$ cat src/rtl/regfile_driver.sv
// Command-side sequencer for the 16x4 strobe-load register file: turns write/read
// commands into one-hot strobe sequences. Optional shadow check: REGFILE_DRV_SHADOW_EN.
module regfile_driver (
  input  logic       clk,
  input  logic       rst,
  input  logic       cmd_valid,
  output logic       cmd_ready,
  input  logic       cmd_op,
  input  logic [3:0] cmd_addr_a,
  input  logic [3:0] cmd_addr_b,
  input  logic [3:0] cmd_data,
  output logic       rsp_valid,
  input  logic       rsp_ready,
  output logic [3:0] rsp_data_a,
  output logic [3:0] rsp_data_b,
  output logic       rsp_mismatch,
  output logic [3:0] rf_p,
  output logic       rf_setRR1,
  output logic       rf_setRR2,
  output logic       rf_setWR,
  output logic       rf_setWData,
  output logic       rf_Wenable,
  input  logic [3:0] rf_OutR1,
  input  logic [3:0] rf_OutR2,
  output logic [3:0] dbg_state
);

  // Handshakes: a transfer happens on a rising edge where valid and ready are both
  // high; valid holds its payload stable until that edge, ready may change freely.
  typedef enum logic [3:0] {
    IDLE   = 4'd0,
    W_ADDR = 4'd1,
    W_DATA = 4'd2,
    W_EN   = 4'd3,
    R_A    = 4'd4,
    R_B    = 4'd5,
    R_WAIT = 4'd6,
    R_CAP  = 4'd7,
    RSP    = 4'd8
  } state_t;

  state_t     state_q, state_d;
  logic [3:0] addr_a_q, addr_a_d;
  logic [3:0] addr_b_q, addr_b_d;
  logic [3:0] data_q, data_d;
  logic [3:0] rf_p_q, rf_p_d;
  logic       set_rr1_q, set_rr1_d;
  logic       set_rr2_q, set_rr2_d;
  logic       set_wr_q, set_wr_d;
  logic       set_wd_q, set_wd_d;
  logic       wen_q, wen_d;
  logic       cmd_ready_q, cmd_ready_d;
  logic       rsp_valid_q, rsp_valid_d;
  logic [3:0] rsp_a_q, rsp_b_q;
  logic       accept;

  assign accept = (state_q == IDLE) && cmd_valid;

  always_comb begin
    state_d = state_q;
    case (state_q)
      IDLE:    if (cmd_valid) state_d = cmd_op ? R_A : W_ADDR;
      W_ADDR:  state_d = W_DATA;
      W_DATA:  state_d = W_EN;
      W_EN:    state_d = IDLE;
      R_A:     state_d = R_B;
      R_B:     state_d = R_WAIT;
      R_WAIT:  state_d = R_CAP;
      R_CAP:   state_d = RSP;
      RSP:     if (rsp_ready) state_d = IDLE;
      default: state_d = IDLE;
    endcase
  end

  // Outputs are decoded from the next state so every strobe leaves a flop.
  always_comb begin
    addr_a_d    = accept ? cmd_addr_a : addr_a_q;
    addr_b_d    = accept ? cmd_addr_b : addr_b_q;
    data_d      = accept ? cmd_data   : data_q;
    rf_p_d      = 4'd0;
    set_rr1_d   = 1'b0;
    set_rr2_d   = 1'b0;
    set_wr_d    = 1'b0;
    set_wd_d    = 1'b0;
    wen_d       = 1'b0;
    cmd_ready_d = (state_d == IDLE);
    rsp_valid_d = (state_d == RSP);
    case (state_d)
      W_ADDR: begin set_wr_d  = 1'b1; rf_p_d = addr_a_d; end
      W_DATA: begin set_wd_d  = 1'b1; rf_p_d = data_d;   end
      W_EN:   wen_d = 1'b1;
      R_A:    begin set_rr1_d = 1'b1; rf_p_d = addr_a_d; end
      R_B:    begin set_rr2_d = 1'b1; rf_p_d = addr_b_d; end
      default: ;
    endcase
  end

  always_ff @(posedge clk) begin
    if (rst) begin
      state_q     <= IDLE;
      addr_a_q    <= 4'd0;
      addr_b_q    <= 4'd0;
      data_q      <= 4'd0;
      rf_p_q      <= 4'd0;
      set_rr1_q   <= 1'b0;
      set_rr2_q   <= 1'b0;
      set_wr_q    <= 1'b0;
      set_wd_q    <= 1'b0;
      wen_q       <= 1'b0;
      cmd_ready_q <= 1'b1;
      rsp_valid_q <= 1'b0;
      rsp_a_q     <= 4'd0;
      rsp_b_q     <= 4'd0;
    end else begin
      state_q     <= state_d;
      addr_a_q    <= addr_a_d;
      addr_b_q    <= addr_b_d;
      data_q      <= data_d;
      rf_p_q      <= rf_p_d;
      set_rr1_q   <= set_rr1_d;
      set_rr2_q   <= set_rr2_d;
      set_wr_q    <= set_wr_d;
      set_wd_q    <= set_wd_d;
      wen_q       <= wen_d;
      cmd_ready_q <= cmd_ready_d;
      rsp_valid_q <= rsp_valid_d;
      if (state_q == R_CAP) begin
        rsp_a_q <= rf_OutR1;
        rsp_b_q <= rf_OutR2;
      end
    end
  end

`ifdef REGFILE_DRV_SHADOW_EN
  logic [3:0]  shadow_q [16];
  logic [15:0] shadow_vld_q;
  logic        mismatch_q, mismatch_d;

  always_comb begin
    mismatch_d = mismatch_q;
    if (state_q == R_CAP) begin
      mismatch_d = (shadow_vld_q[addr_a_q] && (rf_OutR1 != shadow_q[addr_a_q])) ||
                   (shadow_vld_q[addr_b_q] && (rf_OutR2 != shadow_q[addr_b_q]));
    end else if ((state_q == RSP) && rsp_ready) begin
      mismatch_d = 1'b0;
    end
  end

  // Shadow contents need no reset: the valid bits gate every use.
  always_ff @(posedge clk) begin
    if (state_q == W_EN) shadow_q[addr_a_q] <= data_q;
  end

  always_ff @(posedge clk) begin
    if (rst) begin
      shadow_vld_q <= 16'd0;
      mismatch_q   <= 1'b0;
    end else begin
      if (state_q == W_EN) shadow_vld_q[addr_a_q] <= 1'b1;
      mismatch_q <= mismatch_d;
    end
  end

  assign rsp_mismatch = mismatch_q;
`else
  assign rsp_mismatch = 1'b0;
`endif

  assign cmd_ready   = cmd_ready_q;
  assign rsp_valid   = rsp_valid_q;
  assign rsp_data_a  = rsp_a_q;
  assign rsp_data_b  = rsp_b_q;
  assign rf_p        = rf_p_q;
  assign rf_setRR1   = set_rr1_q;
  assign rf_setRR2   = set_rr2_q;
  assign rf_setWR    = set_wr_q;
  assign rf_setWData = set_wd_q;
  assign rf_Wenable  = wen_q;
  assign dbg_state   = state_q;

endmodule

$ cat config.mk
export PLATFORM = ihp-sg13g2
export DESIGN_NAME = regfile_driver
export DESIGN_NICKNAME = d
export VERILOG_FILES = /design/src/rtl/regfile_driver.sv
export SDC_FILE = /design/constraint.sdc
export NUM_CORES = 1
export LEC_CHECK = 0
export ABC_AREA = 0
export BUFFER_PORTS_ARGS = -buffer_cell sg13g2_buf_1
export CAP_MARGIN = 20
export CORE_MARGIN = 20
export CORE_UTILIZATION = 45
export DETAILED_ROUTE_END_ITERATION = 6
export PLACE_DENSITY = 0.73
export SYNTH_ARGS = -nofsm -noshare
export SYNTH_HDL_FRONTEND = slang
export SYNTH_SLANG_ARGS = --single-unit
$ cat constraint.sdc
create_clock -name clk -period 3.1 [get_ports clk]
set_clock_uncertainty 0.1 [all_clocks]
set_input_delay 0.155 -clock clk [delete_from_list [all_inputs] [get_ports clk]]
set_output_delay 0.155 -clock clk [all_outputs]
set_load 0.03 [all_outputs]
* Word level (Yosys, flattened, before mapping)
Cells that the tools add are included.
Word-level totals: output and inout port bits 24, bits in read-only memories 0, memories 0, bits in writable memories 0, register bits 35, word-level logic and storage cells 44, bits in latches 0
Cells by class: order comparisons 0, add/subtract/negate cells 0, reductions and logical operators 4, bitwise operators 0, div/mod/pow operators 0, shifts and indexed selects 0, muxes and demuxes 13, $mul 0, equal/unequal tests 13
Operators with widths (count):
- one-hot mux 4 bit (8 select lines) | 1
- equality test 4 x 3 -> 1 bit (second input constant) | 6
- 2-to-1 mux 4 bit | 5
- equality test 4 x 2 -> 1 bit (second input constant) | 3
- one-hot mux 4 bit (3 select lines) | 1
- equality test 4 x 1 -> 1 bit (second input constant) | 2
- equality test 4 bit (second input constant) | 2
- logical NOT 4 bit | 2
- 2-to-1 mux 1 bit | 5
- 2-to-1 mux 3 bit | 1
- OR reduction 2 bit | 1
- logical AND 1 bit | 1

* Depth between registers and ports, before layout
Gate-level depths: netlist (run 1).
depth after elaboration 6, mapped depth 6, gate-level depth less buffers 4

* Worst setup path before layout (run 1)
Ideal clock, no wire load.
path kind register to register, start register, netlist name rsp_valid, end register rsp_a_q[0], in the netlist rsp_data_a[0], cell stages (with the launch flop) 7, data required time 2876 ps, setup slack 2021 ps, setup time 124 ps, arrival time 855 ps, clock period less this slack 1079 ps, path through dfrbpq_1 > buf_16 > inv_8 > nand4_1 > buf_4 > mux2_1 > nor2b_1
RTL lines:
- end signal, assigned | RTL line 128 | rsp_a_q <= rf_OutR1;
- end, declared | RTL line 54 | logic [3:0] rsp_a_q, rsp_b_q;

==> flow_metrics.env, run 1 <==
export IMPL_place_inst=221
export IMPL_yosys_register_bits=30
export IMPL_maxCapViolCount=0
export IMPL_cp_common_cell="buf_1"
export IMPL_htreeDepth=3
export IMPL_r2r_end="rsp_data_b[1]"
export IMPL_wirelength_um=4910
export IMPL_hold_class="in -> reg"
export IMPL_worstPathMaxFanout=8
export IMPL_cts_made_buffers=9
export IMPL_rsz0062_at_grt="false"
export IMPL_synth_main_ff_cell="dfrbpq_1"
export IMPL_cts_resized=0
export IMPL_path_buf_inv=3
export IMPL_reg2reg_depth=6
export IMPL_powerDensity_nw_per_um2=265
export IMPL_cts_tree="done"
export IMPL_ir_drop_v=0.00223
export IMPL_fin_nets=262
export IMPL_viasPerCell=4.84
export IMPL_grt_use_total=0.0551
export IMPL_fmax_mhz=785
export IMPL_routabilityCongestion=0.534
export IMPL_slew_limit_headroom=0.903
export IMPL_drt_pre_antenna_iters=4
export IMPL_io_pins=49
export IMPL_drc=0
export IMPL_path_cells="buf_1 > inv_8 > nand4_1 > buf_1 > mux2_1 > nor2b_1"
export IMPL_start_util=0.481
export IMPL_slowest_delay_ns=0.21
export IMPL_slew_violations=0
export IMPL_synth_xor_area_frac=0
export IMPL_top_layer="Metal4"
export IMPL_grt_first_pass_wirelength_um=7960
export IMPL_outcome="completed"
export IMPL_startpoint_type="flop"
export IMPL_antenna_found_initial=0
export IMPL_wl_per_cell_um=20.7
export IMPL_power_uw=877
export IMPL_critPathKind="reg -> reg"
export IMPL_yosysTopAreaCellShare=0.561
export IMPL_die_area_um2=13500
export IMPL_fp_dieW_um=116
export IMPL_placementRows=19
export IMPL_synth_comb_area_leader="simple AND/OR/NAND/NOR gates"
export IMPL_area_growth_syn_to_layout_pct=26.5
export IMPL_cp_top_family="buffers and inverters"
export IMPL_min_from="cmd_data[3]"
export IMPL_synth_top_cell_by_area="dfrbpq_1"
export IMPL_insertion_delay_ns=0.22
export IMPL_postCtsSetupBuffers=0
export IMPL_postRouteAntennaNets=0
export IMPL_hold_path_depth=3
export IMPL_final_util=0.609
export IMPL_multi_input_area_um2=933
export IMPL_synth_distinct_cells=27
export IMPL_nWellTaps=0
export IMPL_r2r_slack_ns=1.83
export IMPL_setup_viol=0
export IMPL_syn_cell_area_um2=2620
export IMPL_rr_startpoint="rsp_valid"
export IMPL_yosys_area_share_simple=0.208
export IMPL_cp_arrival_ns=1.27
export IMPL_regArea_um2=1470
export IMPL_synth_warning_count=1
export IMPL_hold_path_end="data_q[3]"
export IMPL_fin_crit_ns=1.27
export IMPL_endpoint_kind="flop"
export IMPL_grt_start_max_net_pins=9
export IMPL_netlist_instances=146
export IMPL_root_buffer="buf_4"
export IMPL_final_cells=237
export IMPL_layout_drive_gt1_share=0.0464
export IMPL_die_h_um=116
export IMPL_fanout_violations=0
export IMPL_metal3_length_um=2110
export IMPL_syn_mean_instance_area_um2=17.9
export IMPL_p_leak_uw=0.144
export IMPL_n_antenna_cell=0
export IMPL_wl_metal2_um=2640
export IMPL_synth_most_common_cell="dfrbpq_1"
export IMPL_synthMuxAreaShare=0.0554
export IMPL_synthTopCellsByArea="dfrbpq_1, nand2_1, mux2_1"
export IMPL_grt_pass1_vias=1220
export IMPL_core_um2=5450
export IMPL_metal4_wirelength_um=158
export IMPL_first_iter_violations=88
export IMPL_clk_path_buf_depth=2
export IMPL_tns_ns=0
export IMPL_port_buffers=47
export IMPL_fin_crit_sh=0.411
export IMPL_overflow=0
export IMPL_clock_sinks=30
export IMPL_seq_area_frac_synth=0.561
export IMPL_hold_slack_ns=0.00438
export IMPL_cp_slowest_cell="buf_1"
export IMPL_clkTransAtPathRegs_ns=0.04
export IMPL_synthTopCellsByCount="dfrbpq_1, nand2_1, a21oi_1, nor2_1, nor2b_1"
export IMPL_cp_data_required_time_ns=3.09
export IMPL_ctsHoldBuffers=5
export IMPL_final_hold_viol_count=0
export IMPL_tightestPinTransition_ns=0.244
export IMPL_dp_hpwl_um=3950
export IMPL_vias=1148
export IMPL_synth_compound_area_frac=0.0927
export IMPL_fill_cells=312
-- per-layer routing --
layer,GRT usage,vias up
Metal1,-,661
Metal2,0.147,463
Metal3,0.0815,24
Metal4,0,0
Metal5,0,-
-- state kept, by name (all words and copies together) (netlist names) --
name         flops
rf_Wenable       1
cmd_ready        1
rf_setRR1        1
rf_setWR         1
rf_setWData      1
rf_p             4
addr_b_q         4
rsp_valid        1
dbg_state        3
rf_setRR2        1
rsp_data_a       4
rsp_data_b       4
data_q           4
-- area by class of cell --
class                   count  share of cell area
tie cells                  31              0.0679
inverters                   3             0.00876
flip-flops and latches     30               0.443
multi-input cells          97               0.281
clock buffers               9              0.0394
clock inverters             2             0.00328
repair buffers             65               0.156
-- layout by cell type, fill, tap and decap left out, types with 4 or more instances in the layout --
cell and instances:
mux2_1 8, dfrbpq_1 30, buf_1 60, inv_1 4
dlygate4sd3_1 5, nor2_1 11, buf_4 9, a21oi_1 13
o21ai_1 5, a22oi_1 5, nor2b_1 9, tiehi 30
nand2_1 23, nor3_1 5
-- report_power, final --
part           switching (uW)  internal [uW]  total, uW
logic                    72.7           41.3        114
registers                9.09            557        566
clock network            89.4            108        197
total                     171            706        877
-- worst max path at each step --
stage          cells past startpoint      start  slack [ns]       endpoint
6_report                           6  rsp_valid        1.83  rsp_data_b[1]
5_1_grt                            6  rsp_valid        1.70  rsp_data_b[1]
4_1_cts                            6  rsp_valid        1.80  rsp_data_a[3]
3_5_place_dp                       6  rsp_valid        1.82  rsp_data_a[3]
3_3_place_gp                       6  rsp_valid        1.87  rsp_data_b[2]
2_1_floorplan                      6  rsp_valid        2.02  rsp_data_a[0]
-- worst min-delay path, stage by stage --
cell and delay, ns:
buf_1 0.05, nand2_1 0.03, a21oi_1 0.05
-- through the flow --
stage | setup WS (ns) | cell area (um2)
after floorplan | 2.02 | 2830
after global placement | 1.87 | 3090
after detailed placement | 1.82 | 3090
after CTS | 1.80 | 3310
after global routing | 1.70 | 3310
final | 1.83 | 3310
-- cell families (layout without fill, tap and decap cells) --
| logic type | after synthesis | in the layout |
|---|---|---|
| and+or+nand+nor | 64 | 64 |
| DFF | 30 | 30 |
| AOI/OAI and AO/OA | 25 | 25 |
| buffers and inverters | 17 | 79 |
| muxes | 8 | 8 |
| other | 2 | 31 |
Power figures use the tool's default switching activity.
==> run 2: changes to the inputs <==
Settings changed: PLACE_DENSITY 0.73 to 0.76.
Clock period 3.1 ns to 1.16 ns, I/O delays scaled along.
==> flow_metrics.env, run 2 (same netlist as run 1, synthesis figures left out) <==
export IMPL_tns_ns=0
export IMPL_comb_power_share=0.142
export IMPL_fill_cells=270
export IMPL_cts_tree="done"
export IMPL_fin_crit_sh=0.942
export IMPL_p_seq_frac=0.641
export IMPL_vias=1245
export IMPL_startpoint="rsp_valid"
export IMPL_fmax_mhz=915
export IMPL_powerDensity_nw_per_um2=662
export IMPL_port_buffers=47
export IMPL_insertion_delay_ns=0.21
export IMPL_dp_hpwl_um=3800
export IMPL_area_growth_syn_to_layout_pct=36.8
export IMPL_overflow=0
export IMPL_layout_common_cells="buf_1, dfrbpq_1, tiehi"
export IMPL_min_from="cmd_addr_a[0]"
export IMPL_drt_pre_antenna_iters=4
export IMPL_rr_startpoint="rsp_valid"
export IMPL_startpoint_type="flop"
export IMPL_grt_first_pass_wirelength_um=8300
export IMPL_hold_path_depth=5
export IMPL_maxCapViolCount=0
export IMPL_cp_data_required_time_ns=1.15
export IMPL_die_area_um2=13500
export IMPL_outcome="completed"
export IMPL_die_h_um=116
export IMPL_n_antenna_cell=0
export IMPL_root_buffer="buf_4"
export IMPL_grt_use_total=0.0569
export IMPL_fp_dieW_um=116
export IMPL_r2r_end="rsp_data_b[2]"
export IMPL_critPathKind="reg -> reg"
export IMPL_tightestPinTransition_ns=0.222
export IMPL_ir_drop_v=0.00513
export IMPL_clock_sinks=30
export IMPL_final_common_cell="buf_1"
export IMPL_routabilityCongestion=0.537
export IMPL_hold_slack_ns=0.0197
export IMPL_endpoint_kind="flop"
export IMPL_grt_pass1_vias=1321
export IMPL_fanout_violations=0
export IMPL_viasPerCell=4.92
export IMPL_p_leak_uw=0.137
export IMPL_grt_start_max_net_pins=9
export IMPL_fin_nets=278
export IMPL_cp_arrival_ns=1.08
export IMPL_io_pins=49
export IMPL_slew_limit_headroom=0.912
export IMPL_htreeDepth=3
export IMPL_r2r_slack_ns=0.07
export IMPL_placementRows=19
export IMPL_drc=0
export IMPL_wirelength_um=5080
export IMPL_antenna_found_initial=0
export IMPL_setup_viol=0
export IMPL_sw_frac_of_total=0.189
export IMPL_net_switching_power_uw=449
export IMPL_clk_path_buf_depth=2
export IMPL_layout_drive_gt1_share=0.0632
export IMPL_postRouteAntennaNets=0
export IMPL_postCtsSetupBuffers=0
export IMPL_final_hold_viol_count=0
export IMPL_p_clk_frac=0.217
export IMPL_hold_class="in -> reg"
export IMPL_nWellTaps=0
export IMPL_core_um2=5450
export IMPL_reg2reg_depth=5
export IMPL_cts_made_buffers=9
export IMPL_hold_path_end="rf_p[0]"
export IMPL_power_internal_uw=1920
export IMPL_fin_crit_ns=1.09
export IMPL_clkTransAtPathRegs_ns=0.04
export IMPL_worstPathMaxFanout=8
export IMPL_start_util=0.481
export IMPL_wl_per_cell_um=20.1
export IMPL_first_iter_violations=86
export IMPL_slew_violations=0
==> run 2: cell types whose count changed in the layout (fill, tap and decap cells not counted) <==
cell	before	now
dlygate4sd3_1	5	20
buf_1	60	57
buf_2	0	3
buf_4	9	10
nor2_1	11	10
nor2_2	0	1
==> run 2: worst max-delay path by stage <==
stage               endpoint  slack, ns  cells after the start
4_1_cts        rsp_data_a[3]       0.07                      5
3_3_place_gp     addr_b_q[3]       0.11                      5
6_report       rsp_data_b[2]       0.07                      5
3_5_place_dp   rsp_data_b[3]       0.08                      5
5_1_grt              rf_p[3]     -0.003                      5
2_1_floorplan  rsp_data_a[0]       0.08                      6
==> run 2: critical path, stage by stage (launching register included) <==
cell	delay, ns
dfrbpq_1	0.27
inv_8	0.04
nand4_1	0.14
buf_2	0.18
mux2_1	0.15
nor2b_1	0.09
==> run 2: layout make-up <==
cell class	count	area, um2	share of cell area
Clock inverter	2	10.9	0.00304
Multi-Input combinational cell	97	936	0.261
Sequential cell	30	1470	0.410
Clock buffer	9	131	0.0365
Inverter	3	29.0	0.00810
Timing Repair Buffer	81	782	0.218
Tie cell	31	225	0.0628
==> run 2: metrics by stage <==
| stage | power (uW) | util | instances | cell area, um2 | setup WS, ns |
|---|---|---|---|---|---|
| 6_report | 2370 | 0.658 | 253 | 3580 | 0.0675 |
| 5_1_grt | 2480 | 0.658 | 253 | 3580 | -0.00337 |
| 4_1_cts | 2390 | 0.657 | 253 | 3580 | 0.0692 |
| 3_5_place_dp | 1830 | 0.571 | 222 | 3110 | 0.0812 |
| 3_3_place_gp | 1820 | 0.571 | 222 | 3110 | 0.108 |
| 2_1_floorplan | 1750 | - | 175 | 2830 | 0.0806 |
==> run 2: repair_timing <==
item	CTS	global route
gates resized for setup	0	1
hold buffers	20	0
endpoints found under the hold margin	23	0
setup endpoints to repair	0	2
==> run 2: per-layer routing <==
metal | track usage | part of all wire | wire, um
Metal2 | 0.159 | 0.58 | 2970
Metal3 | 0.0789 | 0.39 | 1990
Metal4 | 0 | 0.024 | 122
Metal5 | 0 | 0 | 0
==> run 2: power by group through the flow <==
| stage | Sequential (uW) | Clock [uW] | Combinational [uW] |
|---|---|---|---|
| 6_report | 1520 | 516 | 336 |
| 5_1_grt | 1530 | 580 | 376 |
| 4_1_cts | 1520 | 533 | 334 |
| 3_5_place_dp | 1530 | 0 | 292 |
| 3_3_place_gp | 1530 | 0 | 290 |
| 2_1_floorplan | 1560 | 0 | 185 |
==> run 3: changes to the inputs <==
Settings changed: CORE_UTILIZATION 45 to 46, PLACE_DENSITY 0.76 to 0.77.
==> flow_metrics.env, run 3 (same netlist as run 1, synthesis figures left out) <==
export IMPL_path_cells="nand4_1 > buf_4 > mux2_1 > nor2b_1"
export IMPL_cp_slowest_cell="dfrbpq_1"
export IMPL_antenna_found_initial=0
export IMPL_n_antenna_cell=0
export IMPL_outcome="completed"
export IMPL_min_from="rsp_ready"
export IMPL_maxCapViolCount=0
export IMPL_final_hold_viol_count=0
export IMPL_start_util=0.487
export IMPL_rsz0062_at_grt="false"
export IMPL_cp_data_required_time_ns=1.14
export IMPL_io_pins=49
export IMPL_viasPerCell=4.80
export IMPL_cp_arrival_ns=1.07
export IMPL_clkTransAtPathRegs_ns=0.04
export IMPL_slowest_delay_ns=0.28
export IMPL_cts_tree="done"
export IMPL_die_area_um2=13300
export IMPL_drc=0
export IMPL_metal4_wirelength_um=82
export IMPL_critPathKind="reg -> reg"
export IMPL_p_leak_uw=0.130
export IMPL_wl_metal2_um=2920
export IMPL_use_metal2=0.144
export IMPL_tightestPinTransition_ns=0.199
export IMPL_first_iter_violations=69
export IMPL_clock_sinks=30
export IMPL_port_buffers=47
export IMPL_clk_path_buf_depth=2
export IMPL_tns_ns=0
export IMPL_startpoint="dbg_state[0]"
export IMPL_grtUsagemetal3=0.0795
export IMPL_endpoint_kind="flop"
export IMPL_path_buf_inv=1
export IMPL_grt_start_max_net_pins=9
export IMPL_startpoint_type="flop"
export IMPL_htreeDepth=3
export IMPL_regArea_um2=1470
export IMPL_fin_nets=277
export IMPL_fanout_violations=0
export IMPL_final_cells=252
export IMPL_setup_viol=0
export IMPL_worstPathMaxFanout=8
export IMPL_slew_violations=0
export IMPL_metal4_usage=0
export IMPL_root_buffer="buf_4"
export IMPL_fmax_mhz=918
export IMPL_place_inst=224
export IMPL_rr_startpoint="dbg_state[0]"
export IMPL_placementRows=19
export IMPL_core_um2=5380
export IMPL_cp_top_family="simple AND/OR/NAND/NOR gates"
export IMPL_insertion_delay_ns=0.21
export IMPL_postRouteAntennaNets=0
export IMPL_multi_input_area_um2=936
export IMPL_placed_area_um2=3120
export IMPL_grt_pass1_vias=1256
export IMPL_power_uw=2380
export IMPL_fp_dieW_um=115
export IMPL_layout_common_cells="buf_1, dfrbpq_1, tiehi"
export IMPL_final_cell_area_um2=3550
export IMPL_final_common_cell="buf_1"
export IMPL_cts_made_buffers=9
export IMPL_fin_crit_sh=0.939
export IMPL_grt_use_total=0.0537
export IMPL_drt_pre_antenna_iters=4
export IMPL_layout_drive_gt1_share=0.0675
export IMPL_fill_cells=285
export IMPL_vias=1209
export IMPL_wirelength_um=5070
export IMPL_fin_crit_ns=1.09
export IMPL_r2r_slack_ns=0.07
export IMPL_metal3_length_um=2070
export IMPL_wl_per_cell_um=20.1
export IMPL_dp_hpwl_um=4000
export IMPL_hold_class="in -> reg"
export IMPL_routabilityCongestion=0.518
export IMPL_slew_limit_headroom=0.921
export IMPL_ir_drop_v=0.00443
export IMPL_busiest_layer="Metal2"
export IMPL_grt_first_pass_wirelength_um=7850
export IMPL_die_h_um=115
export IMPL_area_growth_syn_to_layout_pct=35.4
export IMPL_nWellTaps=0
export IMPL_overflow=0
export IMPL_powerDensity_nw_per_um2=671
[run 3: cell count changes in the layout (fill, tap and decap cells not counted), sizes merged]
cell         delta
dlygate4sd3     -4
buf             +3
[run 3: worst min-delay path, cell delays in order]
cell	delay (ns)
buf_1	0.07
nor2_1	0.04
nand3_1	0.04
a21oi_1	0.07
[run 3: path summary, 6_finish.rpt]
kind,end,cells after the start
worst min-delay path,rsp_valid,4
worst min register to register,addr_b_q[1],2
worst max-delay path,rsp_data_b[0],4
worst max register to register,rsp_data_b[0],4
[run 3: repair_timing]
action | CTS | global route
hold buffers | 16 | 0
endpoints found under the setup margin | 0 | 3
resized for setup | 0 | 2
setup buffers | 0 | 1
endpoints found under the hold margin | 17 | 0
[run 3: cell type report]
type                            count  area share
Clock inverter                      2     0.00307
Timing Repair Buffer               80       0.210
Sequential cell                    30       0.414
Multi-Input combinational cell     97       0.264
Tie cell                           31      0.0634
Clock buffer                        9      0.0368
Inverter                            3     0.00818
[run 3: per-layer routing]
| metal | vias to the layer above | part of all wire |
|---|---|---|
| Metal1 | 690 | - |
| Metal2 | 502 | 0.58 |
| Metal3 | 17 | 0.41 |
| Metal5 | - | 0 |
| Metal4 | 0 | 0.016 |
[run 3: where the power goes]
| part | switching, uW | internal, uW | total (uW) |
|---|---|---|---|
| clock | 235 | 288 | 524 |
| combinational | 197 | 143 | 339 |
| sequential | 28.1 | 1490 | 1520 |
| total | 460 | 1920 | 2380 |
[run 3: per-stage QoR]
step / worst slack, ns / util / hold WS (ns)
after CTS: 0.0645 / 0.655 / 0.00470
after global placement: 0.128 / 0.580 / 0.118
after detailed placement: 0.0654 / 0.580 / 0.113
after floorplan: 0.0806 / - / 0.0167
final: 0.0708 / 0.660 / 0.0111
after global routing: 0.0163 / 0.660 / 0.00513
